`src/rtl/debounce_pkg.sv`:
```
// Shared types and defaults for the pushbutton debouncer bank.
package debounce_pkg;

    localparam int unsigned STABLE_CYCLES_DEF = 16;
    localparam int unsigned HOLD_CYCLES_DEF   = 1000;

    typedef enum logic {
        ST_STABLE = 1'b0,
        ST_ARMING = 1'b1
    } chan_state_e;

    // Never returns 0 so derived counter widths stay legal for tiny limits.
    function automatic int unsigned clog2_safe(input int unsigned value);
        return (value <= 2) ? 1 : $clog2(value);
    endfunction

endpackage

```
`src/rtl/debounce_bank_if.sv`:
```
// Button-side and clean-side signal bundle for debounce_bank.
interface debounce_bank_if #(
    parameter int unsigned N_CH = 4
);
    logic [N_CH-1:0] button;
    logic [N_CH-1:0] clean;
    logic [N_CH-1:0] rise;
    logic [N_CH-1:0] fall;
    logic [N_CH-1:0] hold;

    modport master (output button, input clean, input rise, input fall, input hold);
    modport slave  (input button, output clean, output rise, output fall, output hold);
endinterface

```
`src/rtl/debounce_chan.sv`:
```
// One debouncer channel: 2-flop synchroniser, stability counter, edge pulses.
// Define LONG_PRESS_EN to add the per-channel long-press hold pulse.
module debounce_chan
    import debounce_pkg::*;
#(
    parameter int unsigned STABLE_CYCLES = STABLE_CYCLES_DEF,
    parameter int unsigned HOLD_CYCLES   = HOLD_CYCLES_DEF,
    parameter logic        RESET_VAL     = 1'b0
) (
    input  logic clk,
    input  logic rst_n,
    input  logic button,
    output logic clean,
    output logic rise,
    output logic fall,
    output logic hold
);
    localparam int unsigned CNT_W = clog2_safe(STABLE_CYCLES + 1);

    logic             sync0_q, sync1_q;
    logic             clean_q, clean_d;
    logic [CNT_W-1:0] cnt_q, cnt_d;
    logic             rise_q, rise_d;
    logic             fall_q, fall_d;
    chan_state_e      state;

    // Arming is implied whenever the synchronised level disagrees with clean.
    assign state = (sync1_q != clean_q) ? ST_ARMING : ST_STABLE;

    always_comb begin
        cnt_d   = '0;
        clean_d = clean_q;
        rise_d  = 1'b0;
        fall_d  = 1'b0;
        unique case (state)
            ST_STABLE: cnt_d = '0;
            ST_ARMING: begin
                if (cnt_q == CNT_W'(STABLE_CYCLES - 1)) begin
                    clean_d = sync1_q;
                    rise_d  = sync1_q;
                    fall_d  = ~sync1_q;
                end else begin
                    cnt_d = cnt_q + CNT_W'(1);
                end
            end
            default: cnt_d = '0;
        endcase
    end

    always_ff @(posedge clk or negedge rst_n) begin
        if (!rst_n) begin
            sync0_q <= RESET_VAL;
            sync1_q <= RESET_VAL;
            clean_q <= RESET_VAL;
            cnt_q   <= '0;
            rise_q  <= 1'b0;
            fall_q  <= 1'b0;
        end else begin
            sync0_q <= button;
            sync1_q <= sync0_q;
            clean_q <= clean_d;
            cnt_q   <= cnt_d;
            rise_q  <= rise_d;
            fall_q  <= fall_d;
        end
    end

    assign clean = clean_q;
    assign rise  = rise_q;
    assign fall  = fall_q;

`ifdef LONG_PRESS_EN
    localparam int unsigned HOLD_W = clog2_safe(HOLD_CYCLES + 1);

    logic [HOLD_W-1:0] hold_cnt_q;
    logic              hold_q;

    // Counter saturates, so the pulse fires once per press; a release re-arms it.
    always_ff @(posedge clk or negedge rst_n) begin
        if (!rst_n) begin
            hold_cnt_q <= '0;
            hold_q     <= 1'b0;
        end else if (!clean_q) begin
            hold_cnt_q <= '0;
            hold_q     <= 1'b0;
        end else begin
            if (hold_cnt_q != HOLD_W'(HOLD_CYCLES)) begin
                hold_cnt_q <= hold_cnt_q + HOLD_W'(1);
            end
            hold_q <= (hold_cnt_q == HOLD_W'(HOLD_CYCLES - 1));
        end
    end

    assign hold = hold_q;
`else
    logic unused_hold_cfg;
    assign unused_hold_cfg = |HOLD_CYCLES;
    assign hold            = 1'b0;
`endif

endmodule

```
`src/rtl/debounce_bank.sv`:
```
// N-channel pushbutton debouncer; each channel is an independent debounce_chan.
// Define LONG_PRESS_EN to enable the long-press hold pulses.
module debounce_bank
    import debounce_pkg::*;
#(
    parameter int unsigned N_CH          = 4,
    parameter int unsigned STABLE_CYCLES = STABLE_CYCLES_DEF,
    parameter logic        RESET_VAL     = 1'b0,
    parameter int unsigned HOLD_CYCLES   = HOLD_CYCLES_DEF
) (
    input  logic            clk,
    input  logic            rst_n,
    debounce_bank_if.slave  bus
);

    for (genvar i = 0; i < N_CH; i++) begin : g_chan
        debounce_chan #(
            .STABLE_CYCLES (STABLE_CYCLES),
            .HOLD_CYCLES   (HOLD_CYCLES),
            .RESET_VAL     (RESET_VAL)
        ) u_chan (
            .clk    (clk),
            .rst_n  (rst_n),
            .button (bus.button[i]),
            .clean  (bus.clean[i]),
            .rise   (bus.rise[i]),
            .fall   (bus.fall[i]),
            .hold   (bus.hold[i])
        );
    end

endmodule
```
`src/flat_wrapper.sv`:
```
// flat-port wrapper written by rule: the top's interface ports become plain ports
module debounce_bank_flat import debounce_pkg::*;
#(
    parameter int unsigned N_CH          = 4,
    parameter int unsigned STABLE_CYCLES = STABLE_CYCLES_DEF,
    parameter logic        RESET_VAL     = 1'b0,
    parameter int unsigned HOLD_CYCLES   = HOLD_CYCLES_DEF
)
  (clk, rst_n, bus_button, bus_clean, bus_rise, bus_fall, bus_hold);
  debounce_bank_if #(.N_CH(N_CH)) bus_i ();
  input  logic clk;
  input  logic rst_n;
  input wire logic [$bits(bus_i.button)-1:0] bus_button;
  output wire logic [$bits(bus_i.clean)-1:0] bus_clean;
  output wire logic [$bits(bus_i.rise)-1:0] bus_rise;
  output wire logic [$bits(bus_i.fall)-1:0] bus_fall;
  output wire logic [$bits(bus_i.hold)-1:0] bus_hold;
  assign bus_i.button = bus_button;
  assign bus_clean = bus_i.clean;
  assign bus_rise = bus_i.rise;
  assign bus_fall = bus_i.fall;
  assign bus_hold = bus_i.hold;
  debounce_bank #(.N_CH(N_CH), .STABLE_CYCLES(STABLE_CYCLES), .RESET_VAL(RESET_VAL), .HOLD_CYCLES(HOLD_CYCLES)) u_core (.clk(clk), .rst_n(rst_n), .bus(bus_i));
endmodule
```
`config.mk`:
```
export PLATFORM = ihp-sg13g2
export DESIGN_NAME = debounce_bank_flat
export DESIGN_NICKNAME = d
export VERILOG_FILES = /design/src/rtl/debounce_pkg.sv /design/src/rtl/debounce_bank_if.sv /design/src/rtl/debounce_chan.sv /design/src/rtl/debounce_bank.sv /design/src/flat_wrapper.sv
export SDC_FILE = /design/constraint.sdc
export NUM_CORES = 1
export LEC_CHECK = 0
export BUFFER_PORTS_ARGS = -buffer_cell sg13g2_buf_2
export CAP_MARGIN = 20
export CORE_MARGIN = 22
export CORE_UTILIZATION = 61
export CTS_BUF_LIST = sg13g2_buf_4
export CTS_CLUSTER_DIAMETER = 40
export DETAILED_ROUTE_END_ITERATION = 12
export GPL_ROUTABILITY_DRIVEN = 0
export GPL_TIMING_DRIVEN = 1
export PLACE_DENSITY = 0.93
export SETUP_SLACK_MARGIN = 0.15
export SYNTH_ARGS = -nofsm -noshare
export SYNTH_HDL_FRONTEND = slang
export SYNTH_HIERARCHICAL = 1
export SYNTH_SLANG_ARGS = --single-unit
```
`constraint.sdc`:
```
create_clock -name clk -period 1.2 [get_ports clk]
set_input_delay 0.12 -clock clk [delete_from_list [all_inputs] [get_ports clk]]
set_output_delay 0.12 -clock clk [all_outputs]
set_load 0.02 [all_outputs]
```
==> report_table.html <==
<table>
<tr><th>Metric</th><th>Value</th></tr>
<tr><th colspan="2">Outcome</th></tr>
<tr><td>Outcome</td><td>finished, final reports clean</td></tr>
<tr><th colspan="2">Critical path</th></tr>
<tr><td>Longest individual stage delay on the worst path</td><td>0.24 ns</td></tr>
<tr><td>Critical Setup Path Class</td><td>flop to flop</td></tr>
<tr><td>Arrival time at the worst endpoint</td><td>0.96 ns</td></tr>
<tr><td>Type of element launching the critical path</td><td>flop</td></tr>
<tr><td>Reg2reg setup slack</td><td>0.33 ns</td></tr>
<tr><td>Worst path top cell family by delay</td><td>simple AND/OR/NAND/NOR gates</td></tr>
<tr><td>Highest net fanout along the worst path</td><td>5</td></tr>
<tr><td>Cells on worst reg2reg path</td><td>3</td></tr>
<tr><td>Reg2reg start</td><td>u_core/g_chan[1].u_chan/cnt_q[0]$_DFF_PN0_</td></tr>
<tr><td>Cell chain of the critical path</td><td>nand4_1 &gt; nor2_2 &gt; mux2_1</td></tr>
<tr><td>Reg-to-reg critical path endpoint</td><td>u_core/g_chan[1].u_chan/clean$_DFFE_PN0P_</td></tr>
<tr><td>Worst Path Required</td><td>1.30 ns</td></tr>
<tr><td>Crit-path slowest cell</td><td>sg13g2_nand4_1</td></tr>
<tr><td>Bufs and invs on worst path</td><td>0</td></tr>
<tr><td>Kind of end point of the critical path</td><td>flop</td></tr>
<tr><th colspan="2">Route</th></tr>
<tr><td>Remaining antenna violation count</td><td>0</td></tr>
<tr><td>Metal4 WL post-DR</td><td>99 microns</td></tr>
<tr><td>Aggregate routed wire length</td><td>3720 microns</td></tr>
<tr><td>Total DRC errors in the routed layout</td><td>0</td></tr>
<tr><td>Routed length on Metal2</td><td>2070 microns</td></tr>
<tr><td>Initial DRC Count</td><td>43</td></tr>
<tr><td>DR WL/cell</td><td>24.4 microns</td></tr>
<tr><td>Length of the first detailed-routing pass in iterations</td><td>4</td></tr>
<tr><td>Amount of wire on Metal3 after detailed routing</td><td>1540 microns</td></tr>
<tr><td>Via count</td><td>914</td></tr>
<tr><td>Routed vias/inst</td><td>6.01</td></tr>
<tr><th colspan="2">STA</th></tr>
<tr><td>Worst max-slew margin expressed relative to the limit</td><td>91.3%</td></tr>
<tr><td>Max-fanout violation count</td><td>0</td></tr>
<tr><td>Transition time of the tightest slew-check pin</td><td>0.219 ns</td></tr>
<tr><td>Max-slew violations</td><td>0</td></tr>
<tr><td>Setup WS post-layout</td><td>0.334 ns</td></tr>
<tr><td>Final number of setup-violating endpoints</td><td>0</td></tr>
<tr><td>Setup TNS after final layout</td><td>0 ns</td></tr>
<tr><td>Period minus WS final</td><td>0.866 ns</td></tr>
<tr><td>Final Hold Fails</td><td>0</td></tr>
<tr><td>Setup repair after global routing missed its margin</td><td>no</td></tr>
<tr><td>Timing-limited maximum frequency</td><td>1160 MHz</td></tr>
<tr><td>Clock skew after layout</td><td>0.00272 ns</td></tr>
<tr><td>Final period util</td><td>72.1%</td></tr>
<tr><td>Final-layout worst hold slack</td><td>0.117 ns</td></tr>
<tr><th colspan="2">Floorplan</th></tr>
<tr><td>Effective utilization at floorplan</td><td>64.0%</td></tr>
<tr><td>Floorplan die area</td><td>12400 sq um</td></tr>
<tr><td>Core area</td><td>4320 sq um</td></tr>
<tr><td>Die span in y</td><td>111 microns</td></tr>
<tr><td>Rows</td><td>17</td></tr>
<tr><td>Top Ports</td><td>22</td></tr>
<tr><td>Tap cells</td><td>0</td></tr>
<tr><td>Die width</td><td>111 microns</td></tr>
<tr><th colspan="2">CTS</th></tr>
<tr><td>Post-CTS repair timing setup buffer count</td><td>0</td></tr>
<tr><td>TritonCTS clock tree</td><td>done</td></tr>
<tr><td>H-tree levels</td><td>3</td></tr>
<tr><td>Hold_buf cts</td><td>4</td></tr>
<tr><td>Clock tree root driver cell</td><td>sg13g2_buf_4</td></tr>
<tr><td>Clock tree buffer depth</td><td>2</td></tr>
<tr><td>PostCTS Resize Cnt</td><td>0</td></tr>
<tr><td>Skew-Pair Late Insertion Delay</td><td>0.21 ns</td></tr>
<tr><td>Clock-pin slew on the worst setup and hold paths</td><td>0.04 ns</td></tr>
<tr><td>Clock Sink Count</td><td>40</td></tr>
<tr><td>Number of buffers created by CTS</td><td>9</td></tr>
<tr><th colspan="2">Global route</th></tr>
<tr><td>Initial antenna violation count</td><td>0</td></tr>
<tr><td>Combined global-route utilization of all metal layers</td><td>4.56%</td></tr>
<tr><td>First-pass GRT wire length</td><td>6010 microns</td></tr>
<tr><td>Vias in the first global route</td><td>944</td></tr>
<tr><td>Overflow left after global routing</td><td>0</td></tr>
<tr><td>Largest net degree at the start of global routing</td><td>9</td></tr>
<tr><th colspan="2">Finish</th></tr>
<tr><td>Share of post-route cells with drive strength above 1</td><td>20.4%</td></tr>
<tr><td>Area growth, synth to finish</td><td>13.3%</td></tr>
<tr><td>Count of antenna diodes in the layout</td><td>0</td></tr>
<tr><td>Filler-free cell count of the finished design</td><td>152</td></tr>
<tr><td>Layout Utilization</td><td>72.5%</td></tr>
<tr><td>Multi-input gate area in the final layout</td><td>726 sq um</td></tr>
<tr><td>Final net count</td><td>160</td></tr>
<tr><td>Final instance area</td><td>3130 sq um</td></tr>
<tr><td>Count of filler cells inserted in the layout</td><td>160</td></tr>
<tr><td>Register area</td><td>1960 sq um</td></tr>
<tr><th colspan="2">Synthesis</th></tr>
<tr><td>Leading cell types by count after synthesis</td><td>sg13g2_dfrbpq_1, sg13g2_nor2_1, sg13g2_nand2_1, sg13g2_xnor2_1, sg13g2_xor2_1</td></tr>
<tr><td>Area of the mapped netlist</td><td>2770 sq um</td></tr>
<tr><td>Post-synthesis cell type count</td><td>14</td></tr>
<tr><td>Post-synthesis average cell area</td><td>23.0 sq um</td></tr>
<tr><td>Mapped Nets</td><td>126</td></tr>
<tr><td>Most frequent cell after synthesis</td><td>sg13g2_dfrbpq_1</td></tr>
<tr><td>Share of the yosys chip area belonging to registers</td><td>70.9%</td></tr>
<tr><td>Dominant register cell in the synthesized netlist</td><td>sg13g2_dfrbpq_1</td></tr>
<tr><td>Top cell type's share of synthesized area</td><td>70.9%</td></tr>
<tr><td>Synthesized netlist cell count</td><td>120</td></tr>
<tr><td>Flops &amp; latches, synth</td><td>40</td></tr>
<tr><td>Ranking of synthesized cells by area</td><td>sg13g2_dfrbpq_1, sg13g2_nor2_1, sg13g2_xnor2_1</td></tr>
<tr><td>Biggest area consumer among synthesized cells</td><td>sg13g2_dfrbpq_1</td></tr>
<tr><td>Synth warnings</td><td>8</td></tr>
<tr><th colspan="2">Place</th></tr>
<tr><td>Post-Place Cell Area</td><td>2940 sq um</td></tr>
<tr><td>Worst slack after detailed placement</td><td>0.364 ns</td></tr>
<tr><td>Placed Cells</td><td>139</td></tr>
<tr><td>Number of I/O port buffers</td><td>17</td></tr>
<tr><td>Dpl hpwl</td><td>2790 microns</td></tr>
<tr><th colspan="2">Pwr</th></tr>
<tr><td>Comb pwr share</td><td>3.1%</td></tr>
<tr><td>Internal Power</td><td>2.15 mW</td></tr>
<tr><td>Proportion of power drawn by the clock network</td><td>21.7%</td></tr>
<tr><td>Switching power as a share of total power</td><td>13.5%</td></tr>
<tr><td>Power after layout</td><td>2.48 mW</td></tr>
<tr><td>Net load switching power</td><td>0.334 mW</td></tr>
<tr><td>Sequential group share of total power</td><td>75.3%</td></tr>
<tr><td>Static power due to leakage</td><td>97.3 nW</td></tr>
<tr><td>Power density relative to cell area</td><td>793 nW/um^2</td></tr>
<tr><td>Worst-case vdd ir drop</td><td>7410 uV</td></tr>
<tr><th colspan="2">Job</th></tr>
<tr><td>Max-capacitance violation count</td><td>0</td></tr>
<tr><th colspan="2">Hold path</th></tr>
<tr><td>Worst min-delay path class</td><td>input pin to async pin</td></tr>
</table>
logic make-up after synthesis:
group                     synth area share (%)
xor gates and xnor gates                  8.40
DFF                                       70.9
buffers and inverters                     1.84
muxes                                     2.62
other                                     1.05
and+or+nand+nor                           15.2
power groups by stage:
| stage | combinational, mW | sequential (mW) | clock (mW) |
|---|---|---|---|
| finish | 0.0760 | 1.87 | 0.538 |
| global route | 0.0838 | 1.87 | 0.597 |
| CTS | 0.0761 | 1.87 | 0.559 |
| detailed placement | 0.0671 | 1.89 | 0 |
| global placement | 0.0628 | 1.88 | 0 |
| floorplan | 0.0374 | 1.88 | 0 |
final cells by class:
cell class                      instances  area share (%)
Inverter                                4           0.695
Tie cell                                4           0.927
Sequential cell                        40            62.6
Clock buffer                            9            4.17
Timing Repair Buffer                   27            8.46
Multi-Input combinational cell         68            23.2
flip-flops by register name, indices dropped and copies added (netlist names):
signal                        flops
u_core/g_chan.u_chan/sync0_q      4
u_core/g_chan.u_chan/cnt_q       20
u_core/g_chan.u_chan/clean        4
u_core/g_chan.u_chan/rise         4
u_core/g_chan.u_chan/sync1_q      4
u_core/g_chan.u_chan/fall         4
routing by layer:
layer | GRT usage, % | share of wire (%)
Metal5 | 0 | 0
Metal4 | 0 | 2.7
Metal3 | 6.80 | 42
Metal2 | 12.1 | 56
worst reg2reg max path: stages, from the launching register on:
cell and delay [ns]:
sg13g2_dfrbpq_1 0.23, sg13g2_nand4_1 0.24, sg13g2_nor2_2 0.11, sg13g2_mux2_1 0.17
placed cells by master (no fill, tap or decap), drive strengths merged:
master        n
dlygate4sd3   4
nand4         4
nand2         8
nor4          4
inv           4
xnor2         8
nor2         24
tielo         4
mux2          4
xor2          8
and3          4
nand3         4
dfrbpq       40
buf          32
how the worst max path moves through the flow:
stage	slack (ns)	from	endpoint	cells after the start
2_1_floorplan	0.45	u_core/g_chan[0].u_chan/cnt_q[0]$_DFF_PN0_	u_core/g_chan[0].u_chan/clean$_DFFE_PN0P_	3
3_3_place_gp	0.41	u_core/g_chan[3].u_chan/cnt_q[0]$_DFF_PN0_	u_core/g_chan[3].u_chan/clean$_DFFE_PN0P_	3
3_5_place_dp	0.36	u_core/g_chan[1].u_chan/cnt_q[0]$_DFF_PN0_	u_core/g_chan[1].u_chan/clean$_DFFE_PN0P_	3
4_1_cts	0.35	u_core/g_chan[1].u_chan/cnt_q[0]$_DFF_PN0_	u_core/g_chan[1].u_chan/clean$_DFFE_PN0P_	3
5_1_grt	0.29	u_core/g_chan[2].u_chan/cnt_q[0]$_DFF_PN0_	u_core/g_chan[2].u_chan/clean$_DFFE_PN0P_	3
6_report	0.33	u_core/g_chan[1].u_chan/cnt_q[0]$_DFF_PN0_	u_core/g_chan[1].u_chan/clean$_DFFE_PN0P_	3
Note: power is estimated with default switching activity, not from simulation.
